[config.mk]
export PLATFORM = asap7
export DESIGN_NAME = gcd_controller
export DESIGN_NICKNAME = d
export VERILOG_FILES = /design/src/rtl/gcd_controller.sv
export SDC_FILE = /design/constraint.sdc
export NUM_CORES = 1
export LEC_CHECK = 0
export BUFFER_PORTS_ARGS = -buffer_cell BUFx2_ASAP7_75t_R
export CORE_MARGIN = 1
export CORE_UTILIZATION = 31
export CORNER = TC
export DETAILED_ROUTE_END_ITERATION = 8
export GPL_TIMING_DRIVEN = 0
export HOLD_SLACK_MARGIN = 2.0
export PLACE_DENSITY_LB_ADDON = 0.3
export SLEW_MARGIN = 20
export SYNTH_ARGS = -nofsm -noshare
export SYNTH_HDL_FRONTEND = slang
export SYNTH_SLANG_ARGS = --single-unit
export TNS_END_PERCENT = 50
[constraint.sdc]
# times in ps, capacitances in fF
create_clock -name CLK -period 275 [get_ports CLK]
set_input_delay 27.5 -clock CLK [delete_from_list [all_inputs] [get_ports CLK]]
set_output_delay 27.5 -clock CLK [all_outputs]
set_load 10 [all_outputs]
[src/rtl/gcd_controller.sv]
// -----------------------------------------------------------------------------
// gcd_controller
//
// Control FSM for a 4-bit subtractive GCD FSMD. It sequences the datapath
// register loads and mux selects from the datapath's equality / less-than
// flags, reports progress through a start/busy/done handshake and counts the
// subtract steps of each run.
//
// Optional feature (compile-time macro GCD_TIMEOUT_EN):
//   defined   - watchdog: a run that reaches MAX_ITER subtract steps without
//               converging is aborted through the ERR state (done+err pulse).
//   undefined - no ERR state, err is tied low; a zero operand loops until
//               reset.
//
// Parameters:
//   ITER_W    width of the iteration counter (default 5)
//   MAX_ITER  watchdog limit, used only with GCD_TIMEOUT_EN (default 16);
//             must be < 2**ITER_W
//
// Ports:
//   CLK      in   system clock, rising edge
//   RESET    in   asynchronous active-low reset
//   start    in   run request, sampled only in IDLE
//   x_neq_y  in   datapath flag: x != y
//   x_lt_y   in   datapath flag: x < y
//   x_sel    out  x mux select (0: x_i, 1: x - y)
//   x_ld     out  x register load enable
//   y_sel    out  y mux select (0: y_i, 1: y - x)
//   y_ld     out  y register load enable
//   d_ld     out  result register load enable (d <- x)
//   busy     out  high in every state except IDLE
//   done     out  one-cycle end-of-run pulse
//   err      out  one-cycle watchdog-abort pulse, coincident with done
//   iter_o   out  subtract-step count of the current or last run
// -----------------------------------------------------------------------------
module gcd_controller #(
    parameter int ITER_W   = 5,
    parameter int MAX_ITER = 16
) (
    input  logic              CLK,
    input  logic              RESET,
    input  logic              start,
    input  logic              x_neq_y,
    input  logic              x_lt_y,
    output logic              x_sel,
    output logic              x_ld,
    output logic              y_sel,
    output logic              y_ld,
    output logic              d_ld,
    output logic              busy,
    output logic              done,
    output logic              err,
    output logic [ITER_W-1:0] iter_o
);

    // Elaboration-time sanity check of the watchdog limit.
    if (MAX_ITER >= (1 << ITER_W)) begin : g_bad_max_iter
        $error("gcd_controller: MAX_ITER must be smaller than 2**ITER_W");
    end

    typedef enum logic [2:0] {
        S_IDLE  = 3'd0,
        S_LOAD  = 3'd1,
        S_CMP   = 3'd2,
        S_SUBX  = 3'd3,
        S_SUBY  = 3'd4,
        S_STORE = 3'd5,
        S_DONE  = 3'd6
`ifdef GCD_TIMEOUT_EN
        ,
        S_ERR   = 3'd7
`endif
    } state_t;

    state_t            state_q, state_d;
    logic [ITER_W-1:0] iter_q,  iter_d;

`ifdef GCD_TIMEOUT_EN
    localparam logic [ITER_W-1:0] MaxIterV = MAX_ITER[ITER_W-1:0];
`endif

    // -------------------------------------------------------------------------
    // State and iteration counter registers
    // -------------------------------------------------------------------------
    always_ff @(posedge CLK or negedge RESET) begin
        if (!RESET) begin
            state_q <= S_IDLE;
            iter_q  <= '0;
        end else begin
            state_q <= state_d;
            iter_q  <= iter_d;
        end
    end

    // -------------------------------------------------------------------------
    // Next-state logic
    // -------------------------------------------------------------------------
    always_comb begin
        state_d = state_q;
        unique case (state_q)
            S_IDLE:  if (start) state_d = S_LOAD;
            S_LOAD:  state_d = S_CMP;
            S_CMP: begin
                if (!x_neq_y) begin
                    state_d = S_STORE;
`ifdef GCD_TIMEOUT_EN
                end else if (iter_q == MaxIterV) begin
                    // Watchdog takes priority over another subtract step.
                    state_d = S_ERR;
`endif
                end else if (x_lt_y) begin
                    state_d = S_SUBY;
                end else begin
                    state_d = S_SUBX;
                end
            end
            S_SUBX:  state_d = S_CMP;
            S_SUBY:  state_d = S_CMP;
            S_STORE: state_d = S_DONE;
            S_DONE:  state_d = S_IDLE;
`ifdef GCD_TIMEOUT_EN
            S_ERR:   state_d = S_IDLE;
`endif
            default: state_d = S_IDLE;
        endcase
    end

    // -------------------------------------------------------------------------
    // Iteration counter: cleared by LOAD, +1 per subtract step, saturating.
    // The value therefore holds through DONE/IDLE until the next LOAD.
    // -------------------------------------------------------------------------
    always_comb begin
        iter_d = iter_q;
        if (state_q == S_LOAD) begin
            iter_d = '0;
        end else if ((state_q == S_SUBX) || (state_q == S_SUBY)) begin
            if (iter_q != '1) begin
                iter_d = iter_q + 1'b1;
            end
        end
    end

    // -------------------------------------------------------------------------
    // Moore output decode
    // -------------------------------------------------------------------------
    always_comb begin
        x_sel = 1'b0;
        x_ld  = 1'b0;
        y_sel = 1'b0;
        y_ld  = 1'b0;
        d_ld  = 1'b0;
        busy  = (state_q != S_IDLE);
        done  = 1'b0;
        err   = 1'b0;
        unique case (state_q)
            S_LOAD: begin
                x_ld = 1'b1;
                y_ld = 1'b1;
            end
            S_SUBX: begin
                x_sel = 1'b1;
                x_ld  = 1'b1;
            end
            S_SUBY: begin
                y_sel = 1'b1;
                y_ld  = 1'b1;
            end
            S_STORE: d_ld = 1'b1;
            S_DONE:  done = 1'b1;
`ifdef GCD_TIMEOUT_EN
            S_ERR: begin
                done = 1'b1;
                err  = 1'b1;
            end
`endif
            default: ;
        endcase
    end

    assign iter_o = iter_q;

    // -------------------------------------------------------------------------
    // Properties
    // -------------------------------------------------------------------------
    a_err_with_done : assert property (@(posedge CLK) disable iff (!RESET)
        err |-> done);
    a_no_store_on_done : assert property (@(posedge CLK) disable iff (!RESET)
        done |-> !d_ld);

endmodule

=== Word-level counts from Yosys, hierarchy flattened ===
Index checks and enable logic that the tools add are counted.

* Register bits: 8
* Input port bits: 5
* Word-level logic and storage cells: 33

* Add/subtract/negate cells: 1
* Eq/ne operators: 8
* Multiplexer cells: 13
* Reductions and logical operators: 9

{| class="wikitable"
|+ Operators with widths
! kind !! count
|-
| $mux 5 || 3
|-
| $pmux 3 s4 || 1
|-
| $eq 3x3->1 const B || 3
|-
| $mux 3 || 3
|-
| $eq 3x2->1 const B || 2
|-
| $mux 1 || 6
|-
| $add 5x1->5 const B || 1
|-
| $ne 5x5->1 const B || 1
|-
| $reduce_bool 2->1 || 2
|-
| $reduce_or 2->1 || 2
|-
| $eq 3x1->1 const B || 1
|-
| $logic_not 3->1 || 1
|-
| $reduce_bool 3->1 || 1
|-
| $reduce_or 3->1 || 1
|-
| $ne 2x2->1 const B || 1
|-
| $reduce_and 2->1 || 1
|-
| $logic_or 1x1->1 || 1
|}

=== Longest topological paths before layout ===
Gate-level depths: netlist (run 1).

* Depth after elaboration: 4
* Depth in mapped cells: 5
* Mapped depth without buffers: 5

=== Worst setup path before layout (run 1) ===
No wires, ideal clock.

* Path type: flip-flop to flip-flop
* From: register iter_q[0] (netlist: iter_o[0])
* To: register iter_q[1] (netlist: iter_o[1])
* Arrival time: 219.8 ps
* Path slack: 29.8 ps
* Stages on the path, launching flop included: 5
* Clock period less this slack: 245.2 ps
* Cell sequence: DFFASRHQNx1 > INVx1 > AO32x1 > OA211x2 > AOI21x1

* Longest elaborated chain between the ends: 4
* Elaborated cells between the ends (all ways): 7
* Classes of those cells: add/sub (1); eq/ne (1); mux (3); reduce/logical (2)

{| class="wikitable"
|+ RTL lines
! what !! line !! source
|-
| start, declared || 76 || <nowiki>logic [ITER_W-1:0] iter_q, iter_d;</nowiki>
|-
| start signal, assigned || 91 || <nowiki>iter_q <= iter_d;</nowiki>
|-
| $add 5x1->5 || 138 || <nowiki>iter_d = iter_q + 1'b1;</nowiki>
|-
| $mux 5 || 137 || <nowiki>if (iter_q != '1) begin</nowiki>
|-
| $mux 5 || 136 || <nowiki>end else if ((state_q == S_SUBX) || (state_q == S_SUBY)) begin</nowiki>
|-
| $mux 5 || 134 || <nowiki>if (state_q == S_LOAD) begin</nowiki>
|}

Parallel ways exist; a longest one is shown, timed or not. The select of a mux whose other input is x is not followed.
A chain may end at the register's enable or synchronous reset.

=== Worst setup path in the final report (run 1) ===
* From: register state_q[2]
* To: output y_ld

* Longest elaborated chain between the ends: 3
* Elaborated cells between the ends (all ways): 4
* Classes of those cells: eq/ne (2); mux (1); reduce/logical (1)

{| class="wikitable"
|+ RTL lines
! what !! line !! source
|-
| start, declared || 75 || <nowiki>state_t state_q, state_d;</nowiki>
|-
| start signal, assigned || 90 || <nowiki>state_q <= state_d;</nowiki>
|-
| $eq 3x1->1 / $eq 3x3->1 (equally long branches) || 155 || <nowiki>unique case (state_q)</nowiki>
|-
| $reduce_or 2->1 (no line) (*) || n/a ||
|-
| $mux 1 (*) || 155 ||
|-
| end, declared || 48 || <nowiki>output logic y_ld,</nowiki>
|}

Mark *: on every way between the ends. The rest lies on a longest branch, timed or not.

==> metrics.txt, run 1 <==
total die area a little over 50 um^2; Area Overhead vs Synth 38.6%; f_max approximately 3700 MHz; worst path buffer plus inverter count 3; adder-cell share of the synthesized area 0%; die height slightly above 7 um; Tot GR Track Use about 4.4%; Core ar. 24.4 um^2; final setup fails 0; Worst Setup End Kind output pin; DR pass1 iterations 2; Rel. slew slack between 80 and 90%; status complete, no violations; DRC viols 0; VDD IR-drop max 7890 uV; Period Utilization, post-route 97.0%; clock skew between 2 and 2.5 ps; drt total wl roughly 150 um; CP top delay family simple AND/OR/NAND/NOR gates; Worst Path Arrival about 240 ps; cell mode on critical path BUFx4f; final hold slack approximately 15 ps; post-synthesis xor/xnor area fraction 0%; grt total ovfl 0; final cell count without fillers ~130; post-synthesis compound-gate area fraction 28.3%; fraction of layout cells with a size suffix above 1 42.1%; worst min-delay path class in2async; Startpoint Class flop; Reg2Reg Setup Slack around 60 ps; leakage 8.06 nW; vias in the first global route ~690; Hold Violations, Final 0; FP Rows 18; slowest cell on the critical path DFFASRHQNx1; Synthesis Warnings 1; Setup CP Type reg2out; Syn Inst Count 65; Sum Neg Setup Slack 0 ps; Ant. Diodes 0; Starting Density approximately a third; post-DP HPWL between 100 and 150 um; port bufs 16; synthesis-stage register bit count 8; first-pass GRT wire length 285 um; worst path cell trace BUFx4f -> OR3x2 -> INVx5 -> OR2x4 -> BUFx4f; clock latency on the worst-skew pair 37 ps; Worst-path clk slew 16 ps; depth of the CTS H-tree 1; Max clock buf depth 2; synthesized area about 8 um^2; largest net degree at the start of global routing 11; Die Wd just over 7 um; drt via density a little over 5; syn_area_per_cell around 0.12 um^2; Worst Tran Pin Value ~55 ps; total CTS buffers 3; sequential-to-total area share from yosys stat a little under two fifths; unrepaired setup endpoints after global routing no; I/O Pins 18; Area contributors post-synth DFFASRHQNx1, AND3x1, AOI21x1; wire per inst ~1.2 um; Slew Limit Fails 0; initial DRC count 8; max_cap viols 0; Yosys top cell area share 37.7%; Worst path max stage delay about 58 ps; clk sink count 8; power per cell area roughly 27000 nW/um^2; CTS tree built; placed instance count roughly 120; Synth cell types 27; largest family of logic cells by synthesized area compound AO/OA/AOI/OAI gates; Final nets 102; number of routed nets with antenna violations 0; Yosys top cell by area DFFASRHQNx1; fin crit period approximately 270 ps; CTS root buf BUFx2; GP Congestion around 0.46; simple-gate area share of the yosys netlist around 20%; CP Max Fanout 9; WP data required 248 ps; total number of vias between 600 and 700
==> layout make-up <==
| cell class | instances | area (um^2) |
|---|---|---|
| clock buffers | 3 | 0.219 |
| well taps | 36 | 1.05 |
| tie cells | 9 | 0.394 |
| fillers | 164 | 13.3 |
| plain buffers | 3 | 0.262 |
| multi-input cells | 38 | 3.92 |
| repair buffers | 20 | 1.52 |
| flip-flops and latches | 8 | 3.03 |
| inverters | 14 | 0.744 |
==> registers in the layout (all words and copies together), names as in the netlist <==
signal   flops
iter_o       5
state_q      3
==> cell families (layout without fill, tap and decap cells) <==
group,count (synthesis),after routing
AOI/OAI and AO/OA,20,20
and+or+nand+nor,18,18
buffers and inverters,17,40
DFF,8,8
other,2,9
==> cell usage in the layout, fill, tap and decap left out, drive strengths merged <==
cell type   n
AO21        4
TIEHI       8
INV        14
NAND2       4
OA21        3
OA22        1
OR2         1
AO22        1
OA211       2
BUF        26
AOI21       4
AND2        1
TIELO       1
AND3        6
OAI22       1
OAI21       1
OR3         4
OR4         1
NOR2        1
AOI22       1
DFFASRHQN   8
AO32        2
==> final timing paths <==
path | from | end | cells past startpoint
hold / removal | RESET | state_q[1] | 3
setup / recovery | state_q[2] | y_ld | 5
setup reg to reg | iter_o[4] | iter_o[1] | 4
min in group CLK | x_neq_y | state_q[2] | 3
max in group asynchronous | RESET | iter_o[3] | 4
hold reg to reg | iter_o[1] | iter_o[1] | 1
==> power by group <==
group,switching [mW],internal (mW)
registers,0.0166,0.0520
clock network,0.0112,0.0111
logic,0.141,0.0724
total,0.169,0.136
==> stage by stage <==
stage          cell area (um^2)  total power, mW  util [%]  setup WS [ps]
6_report                   11.1            0.304      45.6           8.32
5_1_grt                    11.1            0.316      45.6           2.07
4_1_cts                    11.1            0.305      45.5           6.55
3_5_place_dp               10.6            0.278      43.2           22.8
2_1_floorplan              8.34            0.243         -           29.8
3_3_place_gp               10.6            0.277      43.2           23.7
==> tightest hold or removal path, cell delays in order <==
cell and delay [ps]:
BUFx2 13, BUFx2 15, BUFx2 26
==> per-layer routing <==
layer  wire (um)  track usage, %  up-vias
M7             0               0        -
M6             0               0        0
M5             6            1.96        0
M4            12            2.50       11
M3            70            7.92       29
M2            65            9.50      365
M1             -               -      269
==> synth_stat cells <==
master / n
AO32x1: 2
OAI21x1: 1
TIELOx1: 1
TIEHIx1: 1
INVx4: 1
DFFASRHQNx1: 8
OA22x2: 1
OR3x2: 1
OA211x2: 2
OR2x4: 1
BUFx2: 2
OA21x2: 3
AOI22x1: 1
NAND2x1: 4
AND2x2: 1
AOI21x1: 4
INVx1: 10
OR3x1: 3
AO21x1: 4
AO22x1: 1
NOR2x1: 1
OAI22x1: 1
BUFx4f: 1
AND3x1: 6
INVx5: 1
INVx2: 2
OR4x1: 1
==> repair_timing <==
action,CTS,global route
resized for setup,2,1
setup buffers,1,0
hold buffers,3,0
cloned,0,0
hold endpoints to repair,8,0
endpoints found under the setup margin,1,1
pin swaps,0,1
Power figures use the tool's default switching activity.
==> run 2, diff against run 1 <==
--- a/config.mk
+++ b/config.mk
@@ -5,6 +5,7 @@
 export SDC_FILE = /design/constraint.sdc
 export NUM_CORES = 1
 export LEC_CHECK = 0
+export ABC_AREA = 1
 export BUFFER_PORTS_ARGS = -buffer_cell BUFx2_ASAP7_75t_R
 export CORE_MARGIN = 1
 export CORE_UTILIZATION = 31
==> run 2 against run 1 <==
Net effect:
- sequential share of layout area shrank 2.0 points
- sequential power grew 10%
- cell count grew 7.6%
- clock-buffer cell count is the same
- fmax grew 2.5%
- critical path type unchanged
- largest power group unchanged
==> metrics.txt, run 2 <==
Ant. Diodes 0 (unchanged); DRC viols 0 (unchanged); CTS tree built; f_max 3840 MHz (+2.5%); I/O Pins 18 (unchanged); busiest layer in global routing M3; Worst Path Arrival 233 ps (-6 ps); DR pass1 iterations 2 (unchanged); Worst Tran Pin Value 73.8 ps (+18.9 ps); Core ar. 26.9 um^2 (+10%); FP Rows 19 (+1); Yosys top cell area share 34.7% (-3.1 points); largest net degree at the start of global routing 8 (-3); Synth Flop Type DFFASRHQNx1; flip-flop and latch area 3.03 um^2 (unchanged); WP data required 248 ps (about the same); clock skew 2.36 ps (+0.0839 ps); clk sink count 8 (unchanged); depth of the CTS H-tree 1 (unchanged); total die area 53.5 um^2 (+6.4%); Sum Neg Setup Slack 0 ps (unchanged); status complete, no violations; FF-to-FF End iter_o[0]; Worst Setup End Kind output pin; Setup CP Type reg2out; drt via density 4.88 (-5.2%); combinational share of power 74.0% (+3.9 points); total CTS buffers 3 (unchanged); number of routed nets with antenna violations 0 (unchanged); Slew Limit Fails 0 (unchanged); final setup fails 0 (unchanged); syn_area_per_cell 0.122 um^2 (-1.7%); R2R cell count 6 (+2); Period Utilization, post-route 94.7% (-2.3 points); Psw 0.224 mW (+33%); Area Overhead vs Synth 37.2%; Tot GR Track Use 4.27% (-0.15 points); commonest cells after routing, fill and taps aside BUFx2, NOR2x1, INVx1, DFFASRHQNx1, TIEHIx1; drt total wl 169 um (+9.7%); Final nets 110 (+7.8%); initial DRC count 7 (-1); Worst Setup SP state_q[0]; CP Max Fanout 5 (-4); Hold Violations, Final 0 (unchanged); vias in the first global route 668 (-3.5%); Largest register FFs 5 (unchanged); post-DP HPWL 131 um (+3.5%); Area contributors post-synth DFFASRHQNx1, NOR2x1, AOI21x1; Synth cell types 22 (-19%); clock latency on the worst-skew pair 37 ps (about the same); power per cell area 31600 nW/um^2 (+16%); VDD IR-drop max 10200 uV (+29%); Max clock buf depth 2 (unchanged); max_cap viols 0 (unchanged); Worst-path clk slew 16 ps (about the same); sequential-to-total area share from yosys stat 34.7% (-3.1 points); Reg2Reg Setup Slack 39 ps (-20 ps); Die Wd 7.31 um (+3.1%); CTS root buf BUFx2; first-pass GRT wire length 279 um (-2.1%); synthesized area 8.75 um^2 (+8.9%); Seq pwr share 20.0% (-2.6 points); unrepaired setup endpoints after global routing no; top-count cell post-synth NOR2x1; grt total ovfl 0 (unchanged); GP Congestion 0.457 (-1.0%); final cell count without fillers 141 (+7.6%); Clock power frac 6.0% (-1.3 points); port bufs 16 (unchanged); commonest non-fill, non-tap cell in the layout BUFx2; Fillers 155 (-5.5%); ys async rst share 100% (unchanged); Yosys top cell by area DFFASRHQNx1; wire per inst 1.20 um (+2.0%); die height 7.31 um (+3.1%); total number of vias 688 (+2.1%); Synthesis Warnings 1 (unchanged); Starting Density 32.6% (-0.36 points); fin crit period 260 ps (-6.39 ps); total power 0.379 mW (+25%); multi-input logic area 4.83 um^2 (+23%); M3 GRT Util 9.00% (+1.1 points); Net Sw Frac 59.1% (+3.7 points); Syn Inst Count 72 (+11%); placed instance count 133 (+7.3%); Rel. slew slack 77.0% (-5.9 points); final hold slack 11.9 ps (-2.65 ps); Post-synth top cells NOR2x1, INVx1, DFFASRHQNx1, AOI21x1, NAND2x1; Reg-to-Reg Start state_q[0]; worst min-delay path class in2async; leakage 7.70 nW (-4.6%); Pint 0.155 mW (+14%); synthesis-stage register bit count 8 (unchanged); finished layout cell area 12.0 um^2 (+7.7%); Global Route M4 Usage 0.975% (-1.5 points); M2 GRT Util 8.17% (-1.3 points); Placed Area 11.3 um^2 (+7.3%); fraction of layout cells with a size suffix above 1 34.0% (-8.1 points); Startpoint Class flop
[run 2: cell types whose count changed after synthesis, sizes merged, moves of 2 or more]
cell   change
NOR2      +16
AND3       -5
NAND2      +4
AOI21      +3
OA21       -3
OAI21      +3
OR3        -3
AO21       -2
[run 2: area by class of cell]
cell class / instances / area share [%]
buffer: 2 / 1.82
clock buffer: 3 / 1.82
inverter: 13 / 5.35
multi-input combinational: 47 / 40.2
sequential: 8 / 25.3
tap: 38 / 9.23
tie: 9 / 3.28
timing repair buffer: 21 / 13.0
[run 2: power groups by stage]
stage | combinational, mW | clock [mW] | sequential (mW)
floorplan | 0.233 | 0 | 0.0769
global placement | 0.269 | 0 | 0.0785
detailed placement | 0.270 | 0 | 0.0791
CTS | 0.282 | 0.0233 | 0.0757
global route | 0.291 | 0.0249 | 0.0770
finish | 0.281 | 0.0227 | 0.0757
[run 2: kinds of logic (layout without fill, tap and decap cells)]
logic type             Yosys count  after routing  share of synthesized area, %
AND/OR/NAND/NOR                 31             31                          33.3
XOR/XNOR                         1              1                          1.83
other                            2              9                          1.00
flip-flops                       8              8                          34.7
AO/OA/AOI/OAI                   15             15                          19.3
buffers and inverters           15             39                          9.83
[run 2: worst max path at each step]
stage | slack [ps] | depth (start not counted) | end
after floorplan | 29 | 4 | y_ld
after global placement | 12 | 5 | y_ld
after detailed placement | 12 | 5 | y_ld
after CTS | 16 | 5 | y_ld
after global routing | 7 | 5 | y_ld
final | 15 | 5 | y_ld
[run 2: repair_timing]
action,in CTS,in global routing
gates resized for setup,1,0
hold buffers,3,0
setup buffers,2,0
hold endpoints to repair,8,0
setup endpoints to repair,1,0
[run 2: critical path, cell delays in order, from the launching register on]
cell and delay [ps]:
DFFASRHQNx1 71, INVx4 18, NAND2x2 26, NOR2x2 19, AO21x1 24, BUFx2 35
[run 2: stage by stage]
stage | utilization, % | worst slack (ps)
after floorplan | - | 28.7
after global placement | 42.2 | 12.5
after detailed placement | 42.2 | 11.9
after CTS | 44.7 | 15.7
after global routing | 44.7 | 7.13
final | 44.7 | 14.7
[run 2: per-layer routing]
metal  wire, um  part of all wire [%]
M7            0                     0
M6            0                     0
M5           10                   5.9
M4            7                   4.1
M3           92                    54
M2           58                    34
==> run 3, diff against run 2 <==
--- a/config.mk
+++ b/config.mk
@@ -8,7 +8,7 @@
 export ABC_AREA = 1
 export BUFFER_PORTS_ARGS = -buffer_cell BUFx2_ASAP7_75t_R
 export CORE_MARGIN = 1
-export CORE_UTILIZATION = 31
+export CORE_UTILIZATION = 30
 export CORNER = TC
 export DETAILED_ROUTE_END_ITERATION = 8
 export GPL_TIMING_DRIVEN = 0
==> run 3 against run 2 <==
Net effect:
- worst setup slack gained 2.4 ps
- largest power group unchanged
- largest cell class unchanged
- power fell by 0.23%
- via count fell by 4.2%
- critical path depth down 1
- cell count down 0.71%
- flip-flop and latch count did not move
==> metrics.txt, run 3 (synthesis gave the netlist of run 2 again) <==
die height 7.40 um (+1.2%); post-DP HPWL 129 um (-1.7%); fin crit period 258 ps (-2.37 ps); Rel. slew slack 77.4% (+0.43 points); drt total wl 157 um (-7.1%); total power 0.378 mW (-0.23%); clock skew 2.80 ps (+0.442 ps); Sum Neg Setup Slack 0 ps (unchanged); FP Rows 19 (unchanged); commonest cells after routing, fill and taps aside BUFx2, NOR2x1, INVx1, DFFASRHQNx1, TIEHIx1; number of routed nets with antenna violations 0 (unchanged); port bufs 16 (unchanged); Startpoint Class flop; CP Max Fanout 5 (unchanged); Worst Tran Pin Value 72.4 ps (-1.36 ps); slowest cell on the critical path DFFASRHQNx1; depth of the CTS H-tree 1 (unchanged); worst min-delay path class in2async; grt total ovfl 0 (unchanged); drt via density 4.71 (-3.5%); Reg2Reg Setup Slack 42 ps (+3 ps); fraction of layout cells with a size suffix above 1 33.3% (-0.65 points); initial DRC count 1 (-6); largest net degree at the start of global routing 9 (+1); clock latency on the worst-skew pair 38 ps (about the same); clk sink count 8 (unchanged); first-pass GRT wire length 270 um (-3.2%); VDD IR-drop max 11300 uV (+11%); vias in the first global route 666 (-0.30%); f_max 3880 MHz (+0.92%); power per cell area 31700 nW/um^2 (+0.38%); Period Utilization, post-route 93.8% (-0.86 points); Slew Limit Fails 0 (unchanged); Final nets 109 (-0.91%); max_cap viols 0 (unchanged); wire per inst 1.12 um (-6.4%); CP top delay family flip-flops; status complete, no violations; CTS root buf BUFx2; unrepaired setup endpoints after global routing no; R2R cell count 6 (unchanged); total number of vias 659 (-4.2%); Hold Violations, Final 0 (unchanged); Max clock buf depth 2 (unchanged); worst path cell trace NAND2x2 -> NOR2x2 -> AO21x1 -> BUFx2; total die area 54.8 um^2 (+2.4%); final setup fails 0 (unchanged); leakage 7.63 nW (-0.89%); WP data required 248 ps (about the same); Worst Setup End Kind output pin; Worst Path Arrival 230 ps (-2 ps); Tot GR Track Use 4.02% (-0.25 points); Starting Density 31.9% (-0.66 points); DRC viols 0 (unchanged); total CTS buffers 3 (unchanged); Ant. Diodes 0 (unchanged); DR pass1 iterations 2 (unchanged); Area Overhead vs Synth 36.3%; Setup CP Type reg2out; Worst path max stage delay 77 ps (+6 ps); Final Util 43.5% (-1.2 points); Die Wd 7.40 um (+1.2%); worst path buffer plus inverter count 1 (-1); critical path depth 4 (-1); I/O Pins 18 (unchanged); commonest non-fill, non-tap cell in the layout BUFx2; GP Congestion 0.457 (about the same); Largest register FFs 5 (unchanged); Worst-path clk slew 17 ps (about the same); Core ar. 27.4 um^2 (+2.1%); CTS tree built
## run 3: cell types whose count changed in the layout (fill, tap and decap cells not counted), sizes merged
cell,previous run,this run
BUF,26,25
## run 3: what timing repair did
item,CTS,global route
hold endpoints to repair,8,0
resized for setup,1,0
hold buffers,2,0
setup buffers,2,0
setup endpoints to repair,1,0
## run 3: where the power goes
group	internal, mW	switching (mW)
sequential	0.0579	0.0172
clock	0.0112	0.0120
combinational	0.0858	0.194
total	0.155	0.223
## run 3: routing by layer
layer	up-vias	routed length, um	global-route usage (%)
M1	273	-	-
M2	345	58	7.95
M3	23	75	7.67
M4	18	5	1.12
M5	0	17	3.18
M6	0	0	0
M7	-	0	0
## run 3: per-stage QoR
| step | instance area (um^2) | hold WS, ps | std cells | setup slack (ps) |
|---|---|---|---|---|
| global route | 11.9 | 13.7 | 140 | 8.34 |
| finish | 11.9 | 14.8 | 140 | 17.1 |
| CTS | 11.9 | 15.6 | 140 | 16.6 |
| global placement | 11.3 | 28.1 | 133 | 13.5 |
| detailed placement | 11.3 | 28.2 | 133 | 13.9 |
| floorplan | 9.05 | 6.34 | 79 | 28.7 |
## run 3: final timing paths
kind | endpoint | start
hold / removal | iter_o[3] | RESET
setup reg to reg | iter_o[1] | state_q[2]
min in group CLK | state_q[0] | start
max in group asynchronous | state_q[0] | RESET
setup / recovery | y_ld | state_q[2]
hold reg to reg | iter_o[4] | iter_o[4]
## run 3: area by class of cell
type	instances	area, um^2
plain buffers	2	0.219
clock buffers	3	0.219
fillers	149	15.5
inverters	13	0.642
multi-input cells	47	4.83
flip-flops and latches	8	3.03
well taps	38	1.11
tie cells	9	0.394
repair buffers	20	1.49
## run 3: worst reg2reg max path: stages (launching register included)
cell and delay, ps:
DFFASRHQNx1 77, INVx3 22, NAND2x2 18, OAI21x1 41, OAI21x1 38, NOR2x1 20
NOR2x1 13
